`src/rtl/poly_note_player_pkg.sv`:
```
// rtl/poly_note_player_pkg.sv - shared constants, FSM encoding and ROM contents for poly_note_player
//
// Purpose: widths used across the player, the mix FSM state encoding, and the
// contents of the two shared lookup ROMs (frequency step per note, quarter-wave
// sine amplitude per address).
// Ports: none (package).
package poly_note_pkg;

  localparam int PHASE_W     = 22;
  localparam int STEP_W      = 20;
  localparam int SINE_ADDR_W = 10;
  localparam int SAMPLE_W    = 16;
  localparam int NOTE_W      = 6;
  localparam int DUR_W       = 6;

  localparam logic [2:0] S_IDLE = 3'd0;
  localparam logic [2:0] S_ADDR = 3'd1;
  localparam logic [2:0] S_STEP = 3'd2;
  localparam logic [2:0] S_SINE = 3'd3;
  localparam logic [2:0] S_ACC  = 3'd4;
  localparam logic [2:0] S_OUT  = 3'd5;

  // Phase increment per sample for a note: note * 2^14, so note 0 (rest) never advances.
  function automatic logic [STEP_W-1:0] freq_rom_value(input logic [NOTE_W-1:0] note);
    return {note, 14'd0};
  endfunction

  // Quarter-wave amplitude: parabola a*(2048-a)/32 over a = 0..1023, peaking at 32767.
  function automatic logic [SAMPLE_W-1:0] sine_rom_value(input logic [SINE_ADDR_W-1:0] addr);
    logic [23:0] xa;
    logic [23:0] xb;
    logic [23:0] prod;
    xa   = {14'd0, addr};
    xb   = 24'd2048 - xa;
    prod = xa * xb;
    return SAMPLE_W'(prod >> 5);
  endfunction

endpackage

```
`src/rtl/poly_note_player_if.sv`:
```
// rtl/poly_note_player_if.sv - control/sample bus between music control, codec and poly_note_player
//
// Purpose: bundles the load / beat / generate handshakes and the mixed sample.
// Signals: play_enable, load_new_note, voice_sel, note_to_load, duration_to_load,
//          beat, generate_next_sample (controller -> player);
//          done_with_note, busy, sample_out, new_sample_ready (player -> controller).
// Modports: master = controller side, slave = player side.
interface poly_note_player_if #(
  parameter int NUM_VOICES = 3,
  parameter int VOICE_BITS = 2
);
  import poly_note_pkg::*;

  logic                  play_enable;
  logic                  load_new_note;
  logic [VOICE_BITS-1:0] voice_sel;
  logic [NOTE_W-1:0]     note_to_load;
  logic [DUR_W-1:0]      duration_to_load;
  logic                  beat;
  logic                  generate_next_sample;
  logic [NUM_VOICES-1:0] done_with_note;
  logic                  busy;
  logic [SAMPLE_W-1:0]   sample_out;
  logic                  new_sample_ready;

  modport master (
    output play_enable, load_new_note, voice_sel, note_to_load, duration_to_load,
           beat, generate_next_sample,
    input  done_with_note, busy, sample_out, new_sample_ready
  );

  modport slave (
    input  play_enable, load_new_note, voice_sel, note_to_load, duration_to_load,
           beat, generate_next_sample,
    output done_with_note, busy, sample_out, new_sample_ready
  );

endinterface

```
`src/rtl/poly_note_player_voice_timer.sv`:
```
// rtl/poly_note_player_voice_timer.sv - note register and beat-driven duration counter for one voice
//
// Purpose: holds one voice's note and remaining beat count.
// Ports: clk, reset (sync, active-high); load + note_in/dur_in load the voice;
//        beat_tick decrements a nonzero count; note/count are the held state;
//        done is high while count is zero.
module voice_timer
  import poly_note_pkg::*;
(
  input  logic              clk,
  input  logic              reset,
  input  logic              load,
  input  logic              beat_tick,
  input  logic [NOTE_W-1:0] note_in,
  input  logic [DUR_W-1:0]  dur_in,
  output logic [NOTE_W-1:0] note,
  output logic [DUR_W-1:0]  count,
  output logic              done
);

  // A load in the same cycle as a beat takes priority over the decrement.
  always_ff @(posedge clk) begin
    if (reset) begin
      note  <= '0;
      count <= '0;
    end else if (load) begin
      note  <= note_in;
      count <= dur_in;
    end else if (beat_tick && count != '0) begin
      count <= count - DUR_W'(1);
    end
  end

  assign done = (count == '0);

endmodule

```
`src/rtl/poly_note_player.sv`:
```
// rtl/poly_note_player.sv - NUM_VOICES-voice sine note player sharing one frequency ROM and one sine ROM
//
// Purpose: per-voice note/duration/phase state; on each sample request the FSM
// walks every voice through the shared ROMs, sums the signed voice samples,
// shifts by MIX_SHIFT and saturates to a 16-bit sample.
// Ports: clk; reset (sync, active-high); bus (slave side of poly_note_player_if):
//        load/voice_sel/note/duration inputs, beat, play_enable, generate_next_sample,
//        done_with_note, busy, sample_out, new_sample_ready.
module poly_note_player
  import poly_note_pkg::*;
#(
  parameter int NUM_VOICES = 3,
  parameter int VOICE_BITS = 2,
  parameter int MIX_SHIFT  = 1
) (
  input  logic              clk,
  input  logic              reset,
  poly_note_player_if.slave bus
);

  localparam int ACC_W = SAMPLE_W + VOICE_BITS + 1;
  localparam logic [VOICE_BITS-1:0] LAST_VOICE = VOICE_BITS'(NUM_VOICES - 1);

  logic [NOTE_W-1:0]     note  [NUM_VOICES];
  logic [DUR_W-1:0]      count [NUM_VOICES];
  logic [PHASE_W-1:0]    phase [NUM_VOICES];
  logic [NUM_VOICES-1:0] load_hit;
  logic [NUM_VOICES-1:0] done;
  logic                  beat_tick;

  logic [2:0]              state;
  logic [VOICE_BITS-1:0]   idx;
  logic signed [ACC_W-1:0] acc;
  logic [SAMPLE_W-1:0]     sample_q;
  logic                    ready_q;

  logic [STEP_W-1:0]      freq_dout;
  logic [SINE_ADDR_W-1:0] sine_addr;
  logic [SAMPLE_W-1:0]    sine_dout;
  logic                   sine_neg;
  logic                   voice_silent;

  logic                    voice_live;
  logic                    voice_active;
  logic [STEP_W-1:0]       step;
  logic [PHASE_W-1:0]      next_phase;
  logic [SAMPLE_W-1:0]     voice_sample;
  logic signed [ACC_W-1:0] voice_ext;
  logic signed [ACC_W-1:0] shifted;
  logic [SAMPLE_W-1:0]     sat_sample;

  assign beat_tick = bus.beat & bus.play_enable;

  // Out-of-range voice_sel matches no voice, so such loads fall away here.
  for (genvar v = 0; v < NUM_VOICES; v++) begin : g_voice
    assign load_hit[v] = bus.load_new_note && (bus.voice_sel == VOICE_BITS'(v));

    voice_timer u_timer (
      .clk       (clk),
      .reset     (reset),
      .load      (load_hit[v]),
      .beat_tick (beat_tick),
      .note_in   (bus.note_to_load),
      .dur_in    (bus.duration_to_load),
      .note      (note[v]),
      .count     (count[v]),
      .done      (done[v])
    );
  end

  // A live voice is sounding; only an active one (live and playing) advances its phase.
  always_comb begin
    voice_live   = (count[idx] != '0) && (note[idx] != '0);
    voice_active = bus.play_enable && voice_live;
    step         = voice_active ? freq_dout : '0;
    next_phase   = phase[idx] + PHASE_W'(step);
  end

  // Loads reset the phase and win over a STEP update of the same voice.
  always_ff @(posedge clk) begin
    for (int v = 0; v < NUM_VOICES; v++) begin
      if (reset || load_hit[v]) begin
        phase[v] <= '0;
      end else if (state == S_STEP && idx == VOICE_BITS'(v)) begin
        phase[v] <= next_phase;
      end
    end
  end

  // Shared ROMs, both with one cycle of read latency. The frequency ROM is
  // addressed by the current voice's note (valid in STEP); the sine ROM reads
  // the address captured in STEP (valid in ACC).
  always_ff @(posedge clk) begin
    if (reset) begin
      freq_dout <= '0;
      sine_dout <= '0;
    end else begin
      freq_dout <= freq_rom_value(note[idx]);
      sine_dout <= sine_rom_value(sine_addr);
    end
  end

  always_comb begin
    if (voice_silent) begin
      voice_sample = '0;
    end else if (sine_neg) begin
      voice_sample = -sine_dout;
    end else begin
      voice_sample = sine_dout;
    end
    voice_ext = {{(ACC_W - SAMPLE_W){voice_sample[SAMPLE_W-1]}}, voice_sample};

    // In range when every bit from the sample sign bit upward agrees.
    shifted = acc >>> MIX_SHIFT;
    if (&shifted[ACC_W-1:SAMPLE_W-1] || ~|shifted[ACC_W-1:SAMPLE_W-1]) begin
      sat_sample = shifted[SAMPLE_W-1:0];
    end else if (shifted[ACC_W-1]) begin
      sat_sample = {1'b1, {(SAMPLE_W - 1){1'b0}}};
    end else begin
      sat_sample = {1'b0, {(SAMPLE_W - 1){1'b1}}};
    end
  end

  always_ff @(posedge clk) begin
    if (reset) begin
      state        <= S_IDLE;
      idx          <= '0;
      acc          <= '0;
      sample_q     <= '0;
      ready_q      <= 1'b0;
      sine_addr    <= '0;
      sine_neg     <= 1'b0;
      voice_silent <= 1'b1;
    end else begin
      ready_q <= 1'b0;
      case (state)
        S_IDLE: begin
          if (bus.generate_next_sample) begin
            acc   <= '0;
            idx   <= '0;
            state <= S_ADDR;
          end
        end
        S_ADDR: state <= S_STEP;
        S_STEP: begin
          // Quadrants 1 and 3 read the quarter table backwards; 2 and 3 negate.
          sine_addr    <= next_phase[20] ? ~next_phase[19:10] : next_phase[19:10];
          sine_neg     <= next_phase[21];
          voice_silent <= !voice_live;
          state        <= S_SINE;
        end
        S_SINE: state <= S_ACC;
        S_ACC: begin
          acc <= acc + voice_ext;
          if (idx == LAST_VOICE) begin
            state <= S_OUT;
          end else begin
            idx   <= idx + VOICE_BITS'(1);
            state <= S_ADDR;
          end
        end
        S_OUT: begin
          sample_q <= sat_sample;
          ready_q  <= 1'b1;
          state    <= S_IDLE;
        end
        default: state <= S_IDLE;
      endcase
    end
  end

  assign bus.done_with_note   = done;
  assign bus.busy             = (state != S_IDLE);
  assign bus.sample_out       = sample_q;
  assign bus.new_sample_ready = ready_q;

endmodule

```
`src/flat_wrapper.sv`:
```
// flat-port wrapper written by rule: the top's interface ports become plain ports
module poly_note_player_flat import poly_note_pkg::*;
#(
  parameter int NUM_VOICES = 3,
  parameter int VOICE_BITS = 2,
  parameter int MIX_SHIFT  = 1
)
  (clk, reset, bus_play_enable, bus_load_new_note, bus_voice_sel, bus_note_to_load, bus_duration_to_load, bus_beat, bus_generate_next_sample, bus_done_with_note, bus_busy, bus_sample_out, bus_new_sample_ready);
  poly_note_player_if #(.NUM_VOICES(NUM_VOICES), .VOICE_BITS(VOICE_BITS)) bus_i ();
  input  logic clk;
  input  logic reset;
  input wire logic [$bits(bus_i.play_enable)-1:0] bus_play_enable;
  input wire logic [$bits(bus_i.load_new_note)-1:0] bus_load_new_note;
  input wire logic [$bits(bus_i.voice_sel)-1:0] bus_voice_sel;
  input wire logic [$bits(bus_i.note_to_load)-1:0] bus_note_to_load;
  input wire logic [$bits(bus_i.duration_to_load)-1:0] bus_duration_to_load;
  input wire logic [$bits(bus_i.beat)-1:0] bus_beat;
  input wire logic [$bits(bus_i.generate_next_sample)-1:0] bus_generate_next_sample;
  output wire logic [$bits(bus_i.done_with_note)-1:0] bus_done_with_note;
  output wire logic [$bits(bus_i.busy)-1:0] bus_busy;
  output wire logic [$bits(bus_i.sample_out)-1:0] bus_sample_out;
  output wire logic [$bits(bus_i.new_sample_ready)-1:0] bus_new_sample_ready;
  assign bus_i.play_enable = bus_play_enable;
  assign bus_i.load_new_note = bus_load_new_note;
  assign bus_i.voice_sel = bus_voice_sel;
  assign bus_i.note_to_load = bus_note_to_load;
  assign bus_i.duration_to_load = bus_duration_to_load;
  assign bus_i.beat = bus_beat;
  assign bus_i.generate_next_sample = bus_generate_next_sample;
  assign bus_done_with_note = bus_i.done_with_note;
  assign bus_busy = bus_i.busy;
  assign bus_sample_out = bus_i.sample_out;
  assign bus_new_sample_ready = bus_i.new_sample_ready;
  poly_note_player #(.NUM_VOICES(NUM_VOICES), .VOICE_BITS(VOICE_BITS), .MIX_SHIFT(MIX_SHIFT)) u_core (.clk(clk), .reset(reset), .bus(bus_i));
endmodule
```
`config.mk`:
```
export PLATFORM = ihp-sg13g2
export DESIGN_NAME = poly_note_player_flat
export DESIGN_NICKNAME = d
export VERILOG_FILES = /design/src/rtl/poly_note_player_pkg.sv /design/src/rtl/poly_note_player_if.sv /design/src/rtl/poly_note_player_voice_timer.sv /design/src/rtl/poly_note_player.sv /design/src/flat_wrapper.sv
export SDC_FILE = /design/constraint.sdc
export NUM_CORES = 1
export LEC_CHECK = 0
export BUFFER_PORTS_ARGS = -buffer_cell sg13g2_buf_2
export CAP_MARGIN = 20
export CORE_ASPECT_RATIO = 0.9
export CORE_MARGIN = 20
export CORE_UTILIZATION = 52
export CTS_CLUSTER_DIAMETER = 100
export DETAILED_ROUTE_END_ITERATION = 10
export GPL_TIMING_DRIVEN = 0
export PLACE_DENSITY = 0.66
export RECOVER_POWER = 100
export SLEW_MARGIN = 5
export SYNTH_ARGS = -nofsm -noshare
export SYNTH_HDL_FRONTEND = slang
export SYNTH_SLANG_ARGS = --single-unit
export TNS_END_PERCENT = 1
```
`constraint.sdc`:
```
create_clock -name clk -period 4.7 [get_ports clk]
set_input_delay 0.705 -clock clk [delete_from_list [all_inputs] [get_ports clk]]
set_output_delay 0.705 -clock clk [all_outputs]
set_load 0.005 [all_outputs]
```
==> results of run 1 <==
## final timing paths
check                                                        from                                 to  slack [ps]  cells after the start
worst max register to register   u_core.sine_addr[5]$_SDFFE_PP0P_    u_core.sine_dout[13]$_SDFF_PP0_         400                     25
worst min-delay path            u_core.phase[1][17]$_SDFFCE_PN0P_  u_core.phase[1][17]$_SDFFCE_PN0P_         280                      2
worst min register to register  u_core.phase[1][17]$_SDFFCE_PN0P_  u_core.phase[1][17]$_SDFFCE_PN0P_         280                      2
worst max-delay path             u_core.sine_addr[5]$_SDFFE_PP0P_    u_core.sine_dout[13]$_SDFF_PP0_         400                     25
## state kept, by name (all words and copies together), names as in the netlist, named ones only
name / count
u_core.phase: 36
u_core.acc: 19
u_core.g_voice.u_timer.count: 18
u_core.g_voice.u_timer.note: 18
u_core.bus.sample_out: 16
u_core.sine_dout: 15
u_core.sine_addr: 10
u_core.freq_dout: 6
u_core.state: 3
u_core.idx: 2
u_core.bus.new_sample_ready: 1
u_core.sine_neg: 1
u_core.voice_silent: 1
## worst max-delay path: cells and delay by family (launching register included)
family | cells | cell delay, ps
and+or+nand+nor | 8 | 1290
xor gates and xnor gates | 1 | 190
AOI/OAI and AO/OA | 5 | 670
buffers and inverters | 11 | 1830
DFF | 1 | 170
## kinds of logic after synthesis
family	Yosys count	synth area share, %
compound gates	480	19.8
xor+xnor	158	9.42
buf+inv	273	9.59
flops	148	29.8
mux	40	2.98
other cells	1	0.0298
simple gates	796	28.4
## metal layers
layer | vias to the layer above | track usage (%) | share of wire (%)
Metal1 | 7107 | - | -
Metal2 | 6354 | 26.4 | 48
Metal3 | 532 | 19.2 | 46
Metal4 | 20 | 0.480 | 5.4
Metal5 | - | 0.0882 | 0.34
## layout make-up
cell class | instances | share of cell area (%)
multi-input combinational | 1474 | 52.7
sequential | 148 | 25.9
buffer | 240 | 7.58
clock buffer | 49 | 5.37
tie | 148 | 3.84
timing repair buffer | 141 | 3.75
inverter | 33 | 0.661
clock inverter | 12 | 0.233
## layout by cell type, fill, tap and decap left out, types with 47 or more instances in the layout
| cell type | synthesis | routed |
|---|---|---|
| a22oi_1 | 47 | 47 |
| xor2_1 | 53 | 53 |
| nand2_1 | 212 | 212 |
| a21o_1 | 47 | 47 |
| dfrbpq_1 | 148 | 148 |
| buf_1 | 174 | 308 |
| buf_2 | 39 | 49 |
| nor2b_1 | 58 | 58 |
| tiehi | 1 | 148 |
| xnor2_1 | 105 | 105 |
| nand3_1 | 74 | 74 |
| o21ai_1 | 185 | 185 |
| nor2_1 | 177 | 178 |
| nor3_1 | 63 | 63 |
| a21oi_1 | 162 | 162 |
## stage by stage
stage	hold WS, ps	total power [mW]
floorplan	260	2.22
global placement	271	2.35
CTS	284	3.87
finish	281	3.87
detailed placement	274	2.37
global route	298	4.00
## power groups by stage
stage	Sequential, mW	Clock (mW)	Combinational (mW)
3_3_place_gp	1.79	0	0.554
6_report	1.78	1.49	0.593
4_1_cts	1.78	1.51	0.584
2_1_floorplan	1.79	0	0.430
3_5_place_dp	1.79	0	0.579
5_1_grt	1.78	1.57	0.651
==> impl_metrics.tcl, run 1 <==
set metrics [dict create \
    yosysWarnings 2 \
    syn_inst 1896 \
    finalNetCount 2255 \
    rows 53 \
    cts-root-buf "buf_8" \
    syn2layout_area_growth_pct 14.9 \
    hold_class "reg2reg" \
    routed-wl-metal3_mm 26.8 \
    fin_worst_skew_ps 14.1 \
    syn-cell-area_um2 24400 \
    outcome "finished, violations left" \
    p_int_mw 3.01 \
    critPathKind "reg2reg" \
    setup_slack_ps 403 \
    period_minus_slack_ps 4300 \
    required_ps 4920 \
    die_y_um 245 \
    slowest_delay_ps 280 \
    dp.cells 2184 \
    yosysMostFrequentCell "nand2_1" \
    cts_resized 0 \
    place_congestion 0.508 \
    start_util_pct 53.4 \
    wl_per_cell_um 25.7 \
    dpl_cell_area_um2 26500 \
    ant_nets 0 \
    cp-start-kind "flop" \
    grt_pass1_wl_mm 90.4 \
    synth-seq-cells 148 \
    final_area_um2 28000 \
    seq_power_share_pct 46.0 \
    clk_latency_ps 380 \
    regArea_um2 7250 \
    postCtsHoldBufs 0 \
    grt_antenna_before_repair 0 \
    die-area_um2 65800 \
    max-cap-violations 0 \
    wl_metal4_mm 3.13 \
    finalCritPeriodShare_pct 91.4 \
    dpl.hpwl_mm 46.1 \
    h-tree-depth 5 \
    portBuffers 38 \
    ys_types 40 \
    slew_viol_final 0 \
    routed_wl_mm 57.6 \
    dp_worst_setup_slack_ps 684 \
    wl_metal2_mm 27.5 \
    slowest_stage "nor4_1" \
    diodes 0 \
    synth_common_cells "nand2_1, o21ai_1, nor2_1" \
    synth_ff_type "dfrbpq_1" \
    die_x_um 268 \
    vdd.ir_drop.worst_mv 6.65 \
    crit_arrival_ps 4510 \
    drv_fanout 1 \
    switching_share_pct 22.1 \
    failed_checks "max-fanout violations" \
    drc_errors 0 \
    net-switching-power_mw 0.855 \
    ys_seq_area_share_pct 29.8 \
    grt_max_degree 17 \
    power_density_nw_per_um2 138 \
    via_per_inst 6.24 \
    yosysTopAreaCellShare_pct 29.8 \
    layout-drive-gt1-share_pct 6.01 \
    worst_setup_path_end_kind "flop" \
    multi_input_area_um2 14700 \
    clockBufferDepth 3 \
    core_area_um2 45600 \
    io_pins 41 \
    cts_tree "done" \
    via_count 14000 \
    synthTopCellsByArea "dfrbpq_1, o21ai_1, nand2_1" \
    cts_buffers 49 \
    final.setup.tns_ps 0 \
    clk_pin_slew_ps 30 \
    relSlewSlack_pct 79.1 \
    cts_sinks 148 \
    cp_common_cell "buf_1" \
    tapCellCount 0 \
    rsz0062_at_grt "no" \
    tightest_slew_ps 523 \
    max_freq_mhz 233 \
    overflow 0 \
    grt_usage_pct 11.4 \
    p_leak_nw 1230 \
    drt_first_iter_violations 1013 \
    syn_area_per_cell_um2 12.8 \
    first_pass_iters 5 \
    grt_pass1_vias 13800 \
    final_util_pct 61.4 \
    fill_cells 2544 \
    yosysTopAreaCell "dfrbpq_1" \
    finalHoldViolations 0 \
    cts_setup_buffers 0 \
    fin_cells 2245 \
    p_comb_share_pct 15.3 \
    setup_violations 0 \
    clkPwrFrac_pct 38.6 \
    cp_max_fo 8 \
]
(Power assumes the default switching activity.)
==> inputs of run 2 (changes only) <==
PLACE_DENSITY = 0.68   (was 0.66)
==> run 2 against run 1 <==
Effect of this change:
- core utilization about the same
- hold slack got worse by 2.7 ps
- fmax is 1.5% higher
- wire length increased by 0.24%
- critical path depth down 1
- power about the same
- the run still ends with max-fanout violations unresolved
- clock skew up 2.9 ps
- critical path type unchanged
==> impl_metrics.tcl, run 2 (synthesis gave the netlist of run 1 again) <==
set metrics [dict create \
    fill_cells 2609 \
    grt_usage_pct 11.4 \
    slew_viol_final 0 \
    fin_worst_skew_ps 17.1 \
    syn2layout_area_growth_pct 14.9 \
    first_pass_iters 5 \
    top_layer "Metal5" \
    cp_max_fo 8 \
    p_comb_share_pct 15.4 \
    p_leak_nw 1210 \
    grt_pass1_wl_mm 90.6 \
    multi_input_area_um2 14700 \
    ant_nets 0 \
    final.setup.tns_ps 0 \
    portBuffers 38 \
    reg2reg_to "u_core.sine_dout[12]$_SDFF_PP0_" \
    drv_fanout 1 \
    setup_slack_ps 468 \
    die_y_um 245 \
    final_util_pct 61.4 \
    regArea_um2 7250 \
    largest_register_ffs 36 \
    io_pins 41 \
    dp_worst_setup_slack_ps 789 \
    cts_setup_buffers 0 \
    die-area_um2 65800 \
    required_ps 4950 \
    hold-worst-slack_ps 278 \
    period_minus_slack_ps 4230 \
    cp-start-kind "flop" \
    wl_per_cell_um 25.7 \
    dpl.hpwl_mm 45.7 \
    max_freq_mhz 236 \
    cts_resized 0 \
    cts_tree "done" \
    layout-drive-gt1-share_pct 5.97 \
    min-delay-start "u_core.phase[0][17]$_SDFFCE_PN0P_" \
    cts_sinks 148 \
    power_density_nw_per_um2 138 \
    r2r_setup_slack_ps 470 \
    h-tree-depth 5 \
    finalHoldViolations 0 \
    relSlewSlack_pct 76.6 \
    die_x_um 268 \
    max-cap-violations 0 \
    cts_buffers 49 \
    place_congestion 0.507 \
    via_per_inst 6.21 \
    rows 53 \
    vdd.ir_drop.worst_mv 2.66 \
    p_int_mw 3.01 \
    finalCritPeriodShare_pct 90.0 \
    clockBufferDepth 3 \
    clk_pin_slew_ps 30 \
    outcome "finished, violations left" \
    timing.rr.start "u_core.sine_addr[2]$_SDFFE_PP0P_" \
    largest_registers "u_core.phase: 36 flops, u_core.acc: 19 flops" \
    core_area_um2 45600 \
    start_util_pct 53.4 \
    diodes 0 \
    critPathKind "reg2reg" \
    rsz0062_at_grt "no" \
    grt_max_degree 17 \
    mostFrequentLayoutCells "buf_1, nand2_1, o21ai_1" \
    worst_setup_path_end_kind "flop" \
    drt_first_iter_violations 898 \
    clk_latency_ps 380 \
    net-switching-power_mw 0.857 \
    crit_arrival_ps 4480 \
    cts-root-buf "buf_8" \
    clkPwrFrac_pct 38.6 \
    holdPathEnd "u_core.phase[0][17]$_SDFFCE_PN0P_" \
    hold_depth 2 \
    finalNetCount 2255 \
    wl_metal2_mm 27.5 \
    grt_pass1_vias 13900 \
    seq_power_share_pct 46.0 \
    largest_register "u_core.phase" \
    failed_checks "max-fanout violations" \
    routed-wl-metal3_mm 26.7 \
    tightest_slew_ps 587 \
    hold_class "reg2reg" \
    overflow 0 \
    setup_violations 0 \
    routed_wl_mm 57.8 \
    grt_antenna_before_repair 0 \
    drc_errors 0 \
    switching_share_pct 22.1 \
    layout_commonest_cell "buf_1" \
    postCtsHoldBufs 0 \
    tapCellCount 0 \
    via_count 13900 \
    reg2regPathDepth 24 \
    wl_metal4_mm 3.46 \
]
## run 2: routing by layer
layer   up-vias  track usage, %
Metal1     7106               -
Metal2     6267            26.8
Metal3      548            19.0
Metal4       19           0.565
Metal5        -               0
## run 2: worst max-delay path by stage
stage,from,end
after global routing,u_core.sine_addr[1]$_SDFFE_PP0P_,u_core.sine_dout[12]$_SDFF_PP0_
after floorplan,u_core.sine_addr[3]$_SDFFE_PP0P_,u_core.sine_dout[12]$_SDFF_PP0_
final,u_core.sine_addr[2]$_SDFFE_PP0P_,u_core.sine_dout[12]$_SDFF_PP0_
after global placement,u_core.sine_addr[3]$_SDFFE_PP0P_,u_core.sine_dout[12]$_SDFF_PP0_
after CTS,u_core.sine_addr[5]$_SDFFE_PP0P_,u_core.sine_dout[13]$_SDFF_PP0_
after detailed placement,u_core.sine_addr[5]$_SDFFE_PP0P_,u_core.sine_dout[13]$_SDFF_PP0_
## run 2: critical path, cell delays in order, from the launching register on
cell	delay, ps
dfrbpq_1	190
buf_8	90
buf_4	90
buf_1	190
buf_8	130
buf_1	180
buf_4	160
buf_1	200
buf_1	190
buf_1	230
a221oi_1	150
buf_2	130
xnor2_1	190
xor2_1	180
a21oi_1	110
nor4_1	480
nor3_1	130
o21ai_1	170
nand3_1	140
and4_1	140
buf_8	80
or3_2	180
buf_8	80
a21o_2	130
mux2_1	150
## run 2: metrics by stage
stage | cells | area [um2] | total power [mW]
detailed placement | 2184 | 26500 | 2.38
finish | 2245 | 28000 | 3.87
CTS | 2245 | 28100 | 3.88
floorplan | 2043 | 25400 | 2.22
global route | 2245 | 28000 | 4.01
global placement | 2081 | 25800 | 2.35
## run 2: power groups by stage
stage / Clock (mW) / Combinational [mW] / Sequential (mW)
3_3_place_gp: 0 / 0.553 / 1.79
4_1_cts: 1.51 / 0.586 / 1.78
5_1_grt: 1.57 / 0.653 / 1.78
3_5_place_dp: 0 / 0.581 / 1.80
2_1_floorplan: 0 / 0.430 / 1.79
6_report: 1.49 / 0.597 / 1.78
## run 2: cell type report
cell class	instances	share of cell area, %
repair buffers	141	3.75
clock buffers	49	5.37
flip-flops and latches	148	25.9
inverters	33	0.661
multi-input cells	1474	52.7
plain buffers	240	7.57
tie cells	148	3.84
clock inverters	12	0.233
